File: config.mk
export PLATFORM = asap7
export DESIGN_NAME = hdmi_tmds_decode
export DESIGN_NICKNAME = d
export VERILOG_FILES = /design/src/rtl/hdmi_tmds_decode.sv
export SDC_FILE = /design/constraint.sdc
export NUM_CORES = 1
export LEC_CHECK = 0
export ABC_AREA = 1
export BUFFER_PORTS_ARGS = -buffer_cell BUFx2_ASAP7_75t_R
export CORE_MARGIN = 2
export CORE_UTILIZATION = 30
export CORNER = TC
export DETAILED_ROUTE_END_ITERATION = 8
export PLACE_DENSITY = 0.46
export SYNTH_ARGS = -nofsm -noshare
export SYNTH_HDL_FRONTEND = slang
export SYNTH_SLANG_ARGS = --single-unit
File: constraint.sdc
# times in ps, capacitances in fF
create_clock -name i_pix_clk -period 383 [get_ports i_pix_clk]
set_input_delay 38.3 -clock i_pix_clk [delete_from_list [all_inputs] [get_ports i_pix_clk]]
set_output_delay 38.3 -clock i_pix_clk [all_outputs]
set_load 3 [all_outputs]
File: src/rtl/hdmi_tmds_decode.sv
// TMDS decoder for three word-aligned channels: control/data classification, 2-stage pipeline,
// sync recovery from blue and control-period framing lock with error tracking.
module hdmi_tmds_decode #(
   parameter int unsigned CTL_MIN      = 8,
   parameter int unsigned LOCK_PERIODS = 4,
   parameter int unsigned ERR_LIMIT    = 4
) (
   input  logic        i_pix_clk,
   input  logic        i_reset,
   input  logic [9:0]  i_r,
   input  logic [9:0]  i_g,
   input  logic [9:0]  i_b,
   output logic [7:0]  o_r,
   output logic [7:0]  o_g,
   output logic [7:0]  o_b,
   output logic        o_de,
   output logic        o_hsync,
   output logic        o_vsync,
   output logic        o_locked,
   output logic [15:0] o_err_count
);

   localparam int unsigned RunW  = $clog2(CTL_MIN + 1);
   localparam int unsigned QualW = $clog2(LOCK_PERIODS + 1);
   localparam int unsigned ErrW  = $clog2(ERR_LIMIT + 1);

   typedef enum logic [0:0] {StSearch, StLocked} state_e;

   // {is_control, c1, c0}
   function automatic logic [2:0] ctl_token(input logic [9:0] s);
      logic [2:0] t;
      case (s)
         10'h354: t = 3'b100;
         10'h0AB: t = 3'b101;
         10'h154: t = 3'b110;
         10'h2AB: t = 3'b111;
         default: t = 3'b000;
      endcase
      return t;
   endfunction

   function automatic logic [7:0] data_byte(input logic [9:0] s);
      logic [7:0] d;
      logic [7:0] q;
      d    = s[9] ? ~s[7:0] : s[7:0];
      q    = '0;
      q[0] = d[0];
      for (int i = 1; i < 8; i++) begin
         q[i] = s[8] ? (d[i] ^ d[i-1]) : ~(d[i] ^ d[i-1]);
      end
      return q;
   endfunction

   logic [2:0]       tok_r, tok_g, tok_b;
   logic [7:0]       r_byte_q, g_byte_q, b_byte_q;
   logic [2:0]       ctl_q;
   logic [1:0]       b_c_q;
   logic [RunW-1:0]  run_q, run_d;
   logic [QualW-1:0] qual_q, qual_d;
   logic [ErrW-1:0]  err_run_q, err_run_d;
   state_e           state_q, state_d;
   logic             all_ctl, all_data, disagree, qualify, de_d;

   always_comb begin
      tok_r = ctl_token(i_r);
      tok_g = ctl_token(i_g);
      tok_b = ctl_token(i_b);
   end

   // Stage 1: per-channel decode and control classification.
   always_ff @(posedge i_pix_clk or posedge i_reset) begin
      if (i_reset) begin
         r_byte_q <= '0;
         g_byte_q <= '0;
         b_byte_q <= '0;
         ctl_q    <= '0;
         b_c_q    <= '0;
      end else begin
         r_byte_q <= data_byte(i_r);
         g_byte_q <= data_byte(i_g);
         b_byte_q <= data_byte(i_b);
         ctl_q    <= {tok_r[2], tok_g[2], tok_b[2]};
         b_c_q    <= tok_b[1:0];
      end
   end

   always_comb begin
      all_ctl  = &ctl_q;
      all_data = ~|ctl_q;
      disagree = ~all_ctl & ~all_data;
      qualify  = all_data && (run_q == RunW'(CTL_MIN));
      run_d    = '0;
      if (all_ctl) begin
         run_d = (run_q == RunW'(CTL_MIN)) ? run_q : run_q + 1'b1;
      end
   end

   always_comb begin
      state_d   = state_q;
      qual_d    = qual_q;
      err_run_d = err_run_q;
      case (state_q)
         StSearch: begin
            if (disagree) begin
               qual_d = '0;
            end else if (qualify) begin
               if (qual_q == QualW'(LOCK_PERIODS - 1)) begin
                  state_d = StLocked;
                  qual_d  = '0;
               end else begin
                  qual_d = qual_q + 1'b1;
               end
            end
         end
         StLocked: begin
            if (disagree) begin
               if (err_run_q == ErrW'(ERR_LIMIT - 1)) begin
                  state_d   = StSearch;
                  err_run_d = '0;
                  qual_d    = '0;
               end else begin
                  err_run_d = err_run_q + 1'b1;
               end
            end else if (qualify) begin
               err_run_d = '0;
            end
         end
         default: state_d = StSearch;
      endcase
      // Lock is taken from the next state so o_locked lines up with the symbol that caused it.
      de_d = all_data && (state_d == StLocked);
   end

   // Stage 2: framing state and registered outputs.
   always_ff @(posedge i_pix_clk or posedge i_reset) begin
      if (i_reset) begin
         state_q     <= StSearch;
         run_q       <= '0;
         qual_q      <= '0;
         err_run_q   <= '0;
         o_r         <= '0;
         o_g         <= '0;
         o_b         <= '0;
         o_de        <= 1'b0;
         o_hsync     <= 1'b0;
         o_vsync     <= 1'b0;
         o_locked    <= 1'b0;
         o_err_count <= '0;
      end else begin
         state_q   <= state_d;
         run_q     <= run_d;
         qual_q    <= qual_d;
         err_run_q <= err_run_d;
         o_r       <= de_d ? r_byte_q : 8'h00;
         o_g       <= de_d ? g_byte_q : 8'h00;
         o_b       <= de_d ? b_byte_q : 8'h00;
         o_de      <= de_d;
         o_locked  <= (state_d == StLocked);
         if (all_ctl) begin
            o_hsync <= b_c_q[0];
            o_vsync <= b_c_q[1];
         end
         if (disagree && (o_err_count != 16'hFFFF)) begin
            o_err_count <= o_err_count + 16'd1;
         end
      end
   end

endmodule

==> results of run 1 <==
==> stage by stage <==
stage / worst slack [ps] / hold slack, ps / cell area [sq um]
final: 57.0 / 5.34 / 73.9
after global routing: 45.7 / 0.152 / 73.9
after CTS: 59.4 / 0.0171 / 73.8
after detailed placement: 61.0 / 53.7 / 71.4
after global placement: 65.5 / 53.1 / 71.4
after floorplan: 102 / 34.7 / 63.2
==> kinds of logic after synthesis <==
kind of cell / Yosys count
flops: 83
xor+xnor: 44
buf+inv: 83
simple gates: 120
compound gates: 39
other cells: 1
==> layout by cell type (no fill, tap or decap), types with 3 or more instances in the layout <==
master / instances
XOR2x2: 36
OA21x2: 4
NAND2x1: 36
NOR2x1: 25
INVx2: 3
BUFx4: 9
OR2x2: 3
BUFx2: 87
AO21x1: 7
XNOR2x2: 8
NOR3x1: 3
NOR2x2: 20
AOI21x1: 11
TIEHIx1: 83
OR4x1: 4
NAND3x1: 4
INVx5: 3
INVx1: 75
OAI21x1: 16
OR3x1: 5
AND3x1: 8
AND2x2: 6
DFFASRHQNx1: 83
==> worst reg2reg max path, stage by stage, from the launching register on <==
cell,delay (ps)
DFFASRHQNx1,84
NOR2x1,32
NAND3x1,37
NOR3x1,27
AOI21x1,52
BUFx6f,44
OAI21x1,21
NAND2x1,12
==> how the worst max path moves through the flow <==
| stage | from | end | slack [ps] |
|---|---|---|---|
| 6_report | o_err_count[4] | o_err_count[13] | 57 |
| 3_3_place_gp | o_err_count[4] | o_err_count[10] | 66 |
| 3_5_place_dp | o_err_count[4] | o_err_count[10] | 61 |
| 2_1_floorplan | o_err_count[4] | o_err_count[10] | 102 |
| 4_1_cts | o_err_count[4] | o_err_count[13] | 59 |
| 5_1_grt | o_err_count[4] | o_err_count[13] | 46 |
==> power breakdown <==
group	leakage, nW	switching [mW]	internal [mW]
registers	12.6	0.0108	0.178
clock network	2.22	0.0923	0.0727
logic	35.0	0.0326	0.0323
total	49.8	0.136	0.283
==> per-layer routing <==
layer | routed length (microns) | share of wire, %
M2 | 395 | 38
M5 | 66 | 6.4
M6 | 0 | 0
M3 | 487 | 47
M7 | 0 | 0
M4 | 79 | 7.7
==> area by class of cell <==
| type | count | area, sq um | share of cell area, % |
|---|---|---|---|
| tie cells | 83 | 3.63 | 4.91 |
| repair buffers | 90 | 6.74 | 9.11 |
| inverters | 78 | 3.46 | 4.67 |
| multi-input cells | 203 | 23.9 | 32.3 |
| clock buffers | 12 | 1.40 | 1.89 |
| clock inverters | 4 | 0.379 | 0.513 |
| well taps | 102 | 2.97 | 4.02 |
| flip-flops and latches | 83 | 31.5 | 42.5 |
==> state kept, by name, indices dropped and copies added (netlist names), 2 cells and up <==
register	flops
o_err_count	16
o_b	8
r_byte_q	8
g_byte_q	8
err_run_q	3
o_r	8
qual_q	3
run_q	4
b_byte_q	8
ctl_q	3
b_c_q	2
o_g	8
==> repair_timing <==
item / CTS / global route
endpoints found under the hold margin: 7 / 2
endpoints found under the setup margin: 0 / 0
resized for setup: 0 / 0
hold buffers: 9 / 2
setup buffers: 0 / 0
==> impl_metrics.env, run 1 <==
export IMPL_outcome="completed"
export IMPL_grt_start_max_net_pins=49
export IMPL_min_period_over_period_pct=85.1
export IMPL_maxSlewHeadroom_pct=47.6
export IMPL_reg2reg_depth=7
export IMPL_crit_type="reg2reg"
export IMPL_worst_path_max_fanout=15
export IMPL_grtUsagem2_pct=8.14
export IMPL_p_per_area_mw_per_mm2=5660
export IMPL_cts_tree="done"
export IMPL_ir_drop_uv=1590
export IMPL_critPathTopFamily="simple AND/OR/NAND/NOR gates"
export IMPL_cts_root_buf="BUFx4"
export IMPL_synth_avg_cell_area_sq_um=0.161
export IMPL_die_w_microns=18.1
export IMPL_m3_usage_pct=7.75
export IMPL_drc_errors=0
export IMPL_reg2reg_slack_ps=57
export IMPL_netlist_top_cells_count="DFFASRHQNx1, INVx1, NAND2x1, XOR2x2, NOR2x1"
export IMPL_drt_iter0_drc=33
export IMPL_die_area_sq_um=328
export IMPL_n_antenna_cell=0
export IMPL_grt_pass1_vias=3485
export IMPL_ys_flop_type="DFFASRHQNx1"
export IMPL_path_cells="NOR2x1, NAND3x1, NOR3x1, AOI21x1, BUFx6f, OAI21x1, NAND2x1"
export IMPL_synth_comb_area_leader="simple AND/OR/NAND/NOR gates"
export IMPL_worst_r2r_endpoint="o_err_count[13]"
export IMPL_setup_violations=0
export IMPL_total_power_mw=0.419
export IMPL_ys_async_sr_fraction_pct=100
export IMPL_hold_violations=0
export IMPL_p_leak_nw=49.8
export IMPL_min_path_cells=2
export IMPL_grt_pass1_wl_microns=1690
export IMPL_ios=76
export IMPL_synth_top_area_share_pct=52.8
export IMPL_cp_data_arrival_time_ps=374
export IMPL_skew_ps=4.13
export IMPL_syn2layout_area_growth_pct=24.0
export IMPL_grt_usage_pct=4.09
export IMPL_ant_nets=0
export IMPL_drive_gt1_share_pct=34.2
export IMPL_utilization_pct=38.3
export IMPL_netlist_area_sq_um=59.6
export IMPL_place_hpwl_microns=805
export IMPL_final_max_slew_viol_count=0
export IMPL_worst_path_stages=7
export IMPL_cts_sinks=83
export IMPL_gp_congestion=0.539
export IMPL_r2r_start="o_err_count[4]"
export IMPL_setup_tns_ps=0
export IMPL_fmax_ghz=3.07
export IMPL_htreeDepth=3
export IMPL_wl_microns=1030
export IMPL_synth_seq_cells=83
export IMPL_syn_instance_count=370
export IMPL_startpoint_type="flip-flop"
export IMPL_fp_coreArea_sq_um=193
export IMPL_yosysSeqAreaShare_pct=52.8
export IMPL_clk_path_buf_depth=2
export IMPL_n_fill_cell=987
export IMPL_gr_total_overflow=0
export IMPL_rsz0062_at_grt="false"
export IMPL_min_from="i_b[0]"
export IMPL_synth_xor_area_share_pct=11.8
export IMPL_synth_top_area_cell="DFFASRHQNx1"
export IMPL_first_pass_iters=4
export IMPL_num_vias=3446
export IMPL_hp_class="in2reg"
export IMPL_synthTopCellsByArea="DFFASRHQNx1, XOR2x2, INVx1"
export IMPL_clk_latency_ps=65
export IMPL_rows=51
export IMPL_final_cells=655
export IMPL_viasPerCell=5.26
export IMPL_critPathCaptureType="flip-flop"
export IMPL_clk_pin_slew_ps=27
export IMPL_tightest_slew_ps=168
export IMPL_nets=580
export IMPL_yosysMostFrequentCell="DFFASRHQNx1"
export IMPL_dp_cells=628
export IMPL_wl_per_cell_microns=1.57
export IMPL_ys_warn_count=1
export IMPL_synthAdderAreaFrac_pct=0
export IMPL_io_buffers=75
export IMPL_holdPathEnd="b_byte_q[1]"
export IMPL_synth_cell_types=28
export IMPL_path_buf_inv=1
export IMPL_cts_buffers=9
export IMPL_critPathMaxStageDelay_ps=84
export IMPL_post_route_min_period_ps=326
export IMPL_start_util_pct=30.8
export IMPL_die_h_microns=18.1
export IMPL_synth_simple_area_share_pct=20.9
export IMPL_busiest_layer="M2"
export IMPL_m4_usage_pct=2.01
export IMPL_cp_data_required_time_ps=431
export IMPL_max_cap_viol_count=0
export IMPL_synth_compound_area_share_pct=7.38
export IMPL_crit_slowest_cell="DFFASRHQNx1"
Power figures use the tool's default switching activity.
==> inputs of run 2 (changes only) <==
clock period = 300 ps   (was 383 ps; I/O delays follow)
==> run 2 against run 1 <==
Against the previous run:
- register-to-register slack worse by 28 ps
- flip-flop and latch count unchanged
- global-route usage decreased by 0.051 points
- largest cell class unchanged
==> impl_metrics.env, run 2 (synthesized netlist as in run 1, its figures left out) <==
export IMPL_clk_latency_ps=64
export IMPL_max_cap_viol_count=0
export IMPL_cts_tree="done"
export IMPL_worst_path_max_fanout=11
export IMPL_final_max_slew_viol_count=0
export IMPL_htreeDepth=3
export IMPL_io_buffers=75
export IMPL_layout_common_cells="BUFx2, DFFASRHQNx1, TIEHIx1, INVx1"
export IMPL_grt_pass1_wl_microns=1690
export IMPL_largest_register_ffs=16
export IMPL_crit_type="reg2reg"
export IMPL_rows=51
export IMPL_ant_nets=0
export IMPL_die_h_microns=18.1
export IMPL_die_area_sq_um=328
export IMPL_top_register="o_err_count"
export IMPL_tightest_slew_ps=146
export IMPL_cts_setup_buffers=0
export IMPL_nets=599
export IMPL_cp_data_arrival_time_ps=318
export IMPL_rsz0062_at_grt="false"
export IMPL_path_cells="INVx1, AND3x4, NOR2x2, INVx2, AOI21x1, BUFx3, XOR2x2"
export IMPL_hp_class="in2reg"
export IMPL_cts_buffers=9
export IMPL_drt_iter0_drc=94
export IMPL_skew_ps=3.91
export IMPL_num_vias=3528
export IMPL_clk_path_buf_depth=2
export IMPL_first_pass_iters=2
export IMPL_n_fill_cell=966
export IMPL_grt_usage_pct=4.04
export IMPL_min_period_over_period_pct=90.4
export IMPL_hold_violations=0
export IMPL_total_power_mw=0.527
export IMPL_p_leak_nw=51.6
export IMPL_place_ws_ps=33.7
export IMPL_critPathMaxStageDelay_ps=64
export IMPL_ir_drop_uv=2040
export IMPL_critPathCaptureType="flip-flop"
export IMPL_drc_errors=0
export IMPL_wl_microns=1030
export IMPL_ff_latch_area_sq_um=31.5
export IMPL_ios=76
export IMPL_cts_sinks=83
export IMPL_gp_congestion=0.542
export IMPL_crit_slowest_cell="DFFASRHQNx1"
export IMPL_gr_total_overflow=0
export IMPL_outcome="completed"
export IMPL_post_route_min_period_ps=271
export IMPL_setup_tns_ps=0
export IMPL_cts_resized=0
export IMPL_wl_per_cell_microns=1.53
export IMPL_p_per_area_mw_per_mm2=7000
export IMPL_drive_gt1_share_pct=36.3
export IMPL_finalWorstSetupSlack_ps=28.8
export IMPL_cts_root_buf="BUFx4"
export IMPL_wl_m2_microns=399
export IMPL_grt_start_max_net_pins=84
export IMPL_clk_pin_slew_ps=25
export IMPL_die_w_microns=18.1
export IMPL_place_hpwl_microns=801
export IMPL_n_antenna_cell=0
export IMPL_wl_m4_microns=69
export IMPL_fp_coreArea_sq_um=193
export IMPL_multi_input_area_sq_um=23.9
export IMPL_setup_violations=0
export IMPL_wl_m3_microns=491
export IMPL_startpoint_type="flip-flop"
export IMPL_viasPerCell=5.24
export IMPL_layout_cells_most_common="BUFx2"
export IMPL_start_util_pct=30.8
export IMPL_fmax_ghz=3.69
export IMPL_cp_data_required_time_ps=347
export IMPL_syn2layout_area_growth_pct=26.2
export IMPL_grt_pass1_vias=3545
export IMPL_maxSlewHeadroom_pct=54.5
==> run 2: cell count changes in the layout (fill, tap and decap cells not counted), sizes merged <==
cell	previous run	this run
BUF	102	121
INV	82	81
==> run 2: final timing paths <==
path / to / slack (ps) / cells past startpoint / startpoint
worst min-delay path: r_byte_q[3] / 4 / 2 / i_r[8]
max in group asynchronous: g_byte_q[4] / 236 / 4 / i_reset
min in group asynchronous: o_de / 18 / 4 / i_reset
worst max-delay path: o_err_count[0] / 29 / 7 / ctl_q[2]
worst max register to register: o_err_count[0] / 29 / 7 / ctl_q[2]
worst min register to register: o_r[1] / 51 / 1 / r_byte_q[1]
==> run 2: through the flow <==
stage	hold slack, ps	instances	utilization [%]	cell area, sq um
floorplan	26.4	452	-	63.2
CTS	0.535	670	38.8	75.0
global placement	48.4	633	37.1	71.8
detailed placement	48.3	633	37.1	71.8
global route	0.134	673	38.9	75.3
finish	4.18	673	38.9	75.3
==> run 2: final cells by class <==
type,instances,share of cell area [%]
tie,83,4.82
timing repair buffer,109,10.9
tap,102,3.95
inverter,78,4.59
clock buffer,12,1.82
clock inverter,3,0.349
multi-input combinational,203,31.8
sequential,83,41.8
==> run 2: layer usage <==
layer | share of wire (%) | GRT usage (%)
M2 | 39 | 8.06
M3 | 48 | 7.92
M4 | 6.7 | 1.69
M5 | 6.5 | 2.21
M6 | 0 | 0
M7 | 0 | 0
==> run 2: power breakdown <==
group | switching (mW) | internal [mW] | total (mW) | leakage, nW
Clock | 0.111 | 0.0873 | 0.198 | 2.00
Combinational | 0.0428 | 0.0452 | 0.0881 | 37.0
Sequential | 0.0130 | 0.227 | 0.240 | 12.6
Total | 0.167 | 0.360 | 0.527 | 51.6
==> run 2: repair_timing <==
item / CTS / global route
setup endpoints to repair: 0 / 0
hold endpoints to repair: 17 / 10
hold buffers: 22 / 3
==> run 2: critical path, delay by kind of cell (launching register included) <==
family | cells | cell delay [ps]
buffers and inverters | 3 | 74
flip-flops | 1 | 64
AND/OR/NAND/NOR | 2 | 57
XOR/XNOR | 1 | 38
AO/OA/AOI/OAI | 1 | 16
==> inputs of run 3 (changes only) <==
ABC_AREA = unset   (was 1)
CORE_MARGIN = unset   (was 2)
GPL_ROUTABILITY_DRIVEN = 0   (was unset)
==> run 3 against run 2 <==
Against the previous run:
- critical path depth decreased by 2
- sequential power decreased by 2%
- worst setup slack got worse by 12 ps
- non-clock buffer count increased by 3
- utilization increased by 0.89 points
- first-iteration DRC count decreased by 22%
- register-to-register slack got worse by 12 ps
- clock power about the same
- die area decreased by 27%
- highest routed layer unchanged
==> impl_metrics.env, run 3 <==
export IMPL_fp_coreArea_sq_um=177
export IMPL_drive_gt1_share_pct=36.2
export IMPL_p_leak_nw=48.4
export IMPL_setup_tns_ps=0
export IMPL_grt_pass1_wl_microns=1450
export IMPL_num_vias=3301
export IMPL_clk_path_buf_depth=2
export IMPL_ys_flop_type="DFFASRHQNx1"
export IMPL_seqPwrFrac_pct=45.3
export IMPL_path_buf_inv=0
export IMPL_cts_root_buf="BUFx4"
export IMPL_syn_instance_count=321
export IMPL_p_clk_share_pct=38.2
export IMPL_crit_slowest_cell="DFFASRHQNx1"
export IMPL_post_route_min_period_ps=283
export IMPL_critPathTopFamily="simple AND/OR/NAND/NOR gates"
export IMPL_placed_area_sq_um=67.1
export IMPL_syn2layout_area_growth_pct=29.9
export IMPL_worst_path_stages=5
export IMPL_synthTopCellsByArea="DFFASRHQNx1, XNOR2x2, INVx1"
export IMPL_wl_microns=860
export IMPL_power_frac_comb_pct=16.5
export IMPL_wl_per_cell_microns=1.38
export IMPL_clk_latency_ps=63
export IMPL_htreeDepth=3
export IMPL_setup_violations=0
export IMPL_synth_top_area_cell="DFFASRHQNx1"
export IMPL_maxSlewHeadroom_pct=65.6
export IMPL_nets=554
export IMPL_die_area_sq_um=239
export IMPL_outcome="completed"
export IMPL_synth_top_area_share_pct=57.9
export IMPL_cts_tree="done"
export IMPL_critPathCaptureType="flip-flop"
export IMPL_synth_seq_cells=83
export IMPL_design_area_sq_um=70.6
export IMPL_drt_iter0_drc=73
export IMPL_gr_total_overflow=0
export IMPL_ir_drop_uv=2000
export IMPL_final_max_slew_viol_count=0
export IMPL_netlist_top_cells_count="DFFASRHQNx1, INVx1, NOR2x1"
export IMPL_yosysSeqAreaShare_pct=57.9
export IMPL_die_h_microns=15.5
export IMPL_ys_warn_count=1
export IMPL_start_util_pct=30.7
export IMPL_worst_path_max_fanout=7
export IMPL_max_cap_viol_count=0
export IMPL_skew_ps=4.14
export IMPL_cts_setup_buffers=0
export IMPL_layout_common_cells="BUFx2, DFFASRHQNx1, TIEHIx1, INVx1, NOR2x1"
export IMPL_netlist_area_sq_um=54.3
export IMPL_dp_cells=584
export IMPL_rows=49
export IMPL_cts_sinks=83
export IMPL_min_path_cells=3
export IMPL_hp_class="in2reg"
export IMPL_ys_async_sr_fraction_pct=100
export IMPL_n_fill_cell=908
export IMPL_crit_type="reg2reg"
export IMPL_ant_nets=0
export IMPL_clk_pin_slew_ps=23
export IMPL_grt_pass1_vias=3305
export IMPL_first_pass_iters=2
export IMPL_top_register="o_err_count"
export IMPL_viasPerCell=5.30
export IMPL_rsz0062_at_grt="false"
export IMPL_cts_buffers=9
export IMPL_min_period_over_period_pct=94.4
export IMPL_final_cells=623
export IMPL_reg2reg_depth=5
export IMPL_ios=76
export IMPL_internal_power_mw=0.370
export IMPL_place_hpwl_microns=669
export IMPL_n_antenna_cell=0
export IMPL_fmax_ghz=3.53
export IMPL_hold_violations=0
export IMPL_startpoint_type="flip-flop"
export IMPL_cpMostUsedCell="OR4x1"
export IMPL_synth_avg_cell_area_sq_um=0.169
export IMPL_cp_data_required_time_ps=345
export IMPL_cp_data_arrival_time_ps=328
export IMPL_p_per_area_mw_per_mm2=7400
export IMPL_critPathMaxStageDelay_ps=71
export IMPL_power_switching_share_pct=29.1
export IMPL_grt_usage_pct=4.69
export IMPL_path_cells="OR4x1, OR4x1, NAND2x2, OR5x2, XNOR2x1"
export IMPL_layout_cells_most_common="BUFx2"
export IMPL_synth_cell_types=31
export IMPL_largest_register_ffs=16
export IMPL_io_buffers=75
export IMPL_die_w_microns=15.5
export IMPL_yosysMostFrequentCell="DFFASRHQNx1"
export IMPL_drc_errors=0
export IMPL_tightest_slew_ps=110
export IMPL_p_sw_mw=0.152
export IMPL_grt_start_max_net_pins=40
==> run 3: cell types whose count changed in the layout (fill, tap and decap cells not counted), moves of 10 or more <==
cell and delta:
INVx1 -10, XNOR2x2 +22, NAND2x1 -31, XOR2x2 -22, NOR2x2 -19, OAI21x1 -12
==> run 3: cell families (layout without fill, tap and decap cells) <==
family | count (synthesis) | count (layout) | share of synthesized area (%)
simple gates | 92 | 92 | 16.4
flops | 83 | 83 | 57.9
compound gates | 26 | 26 | 5.05
buf+inv | 70 | 192 | 5.91
xor+xnor | 49 | 49 | 14.6
other cells | 1 | 83 | 0.0805
==> run 3: cell type report <==
cell class | count | area, sq um | share of cell area (%)
Tie cell | 83 | 3.63 | 5.15
Timing Repair Buffer | 112 | 8.46 | 12.0
Sequential cell | 83 | 31.5 | 44.6
Clock buffer | 13 | 1.57 | 2.23
Multi-Input combinational cell | 167 | 19.6 | 27.8
Tap cell | 98 | 2.86 | 4.05
Clock inverter | 1 | 0.0729 | 0.103
Inverter | 66 | 2.90 | 4.11
==> run 3: timing repair <==
| item | 4_1_cts | 5_1_grt |
|---|---|---|
| gates resized for setup | 0 | 0 |
| endpoints found under the setup margin | 0 | 0 |
| hold buffers | 24 | 1 |
| endpoints found under the hold margin | 51 | 1 |
==> run 3: path summary, 6_finish.rpt <==
| kind | from | endpoint | slack [ps] |
|---|---|---|---|
| max reg2reg | o_err_count[10] | o_err_count[14] | 17 |
| max | o_err_count[10] | o_err_count[14] | 17 |
| max in group asynchronous | i_reset | o_err_count[11] | 188 |
| min reg2reg | r_byte_q[2] | o_r[2] | 49 |
| min in group asynchronous | i_reset | o_g[2] | 22 |
| min | i_g[1] | ctl_q[1] | 4 |
==> run 3: layer usage <==
metal | track usage, % | vias to the layer above | wire (microns)
M2 | 9.25 | 1804 | 321
M3 | 9.00 | 119 | 423
M4 | 1.66 | 62 | 50
M7 | 0 | - | 0
M5 | 3.25 | 0 | 65
M6 | 0 | 0 | 0
M1 | - | 1316 | -
==> run 3: through the flow <==
step	power (mW)	hold WS, ps	setup slack (ps)	utilization (%)
2_1_floorplan	0.300	37.9	11.5	-
3_3_place_gp	0.324	53.1	19.7	37.9
3_5_place_dp	0.325	53.4	14.8	37.9
4_1_cts	0.529	2.28	17.1	39.8
5_1_grt	0.542	0.620	11.6	39.8
6_report	0.522	4.29	16.9	39.8
==> run 3: power groups by stage <==
stage / sequential [mW] / clock (mW) / combinational, mW
after global placement: 0.243 / 0 / 0.0811
after global routing: 0.237 / 0.214 / 0.0912
final: 0.236 / 0.199 / 0.0862
after detailed placement: 0.243 / 0 / 0.0814
after floorplan: 0.245 / 0 / 0.0541
after CTS: 0.237 / 0.205 / 0.0867
==> run 3: worst min-delay path, delay by kind of cell <==
family,cells,cell delay (ps)
AND/OR/NAND/NOR,1,9
AO/OA/AOI/OAI,1,27
buffers and inverters,1,17
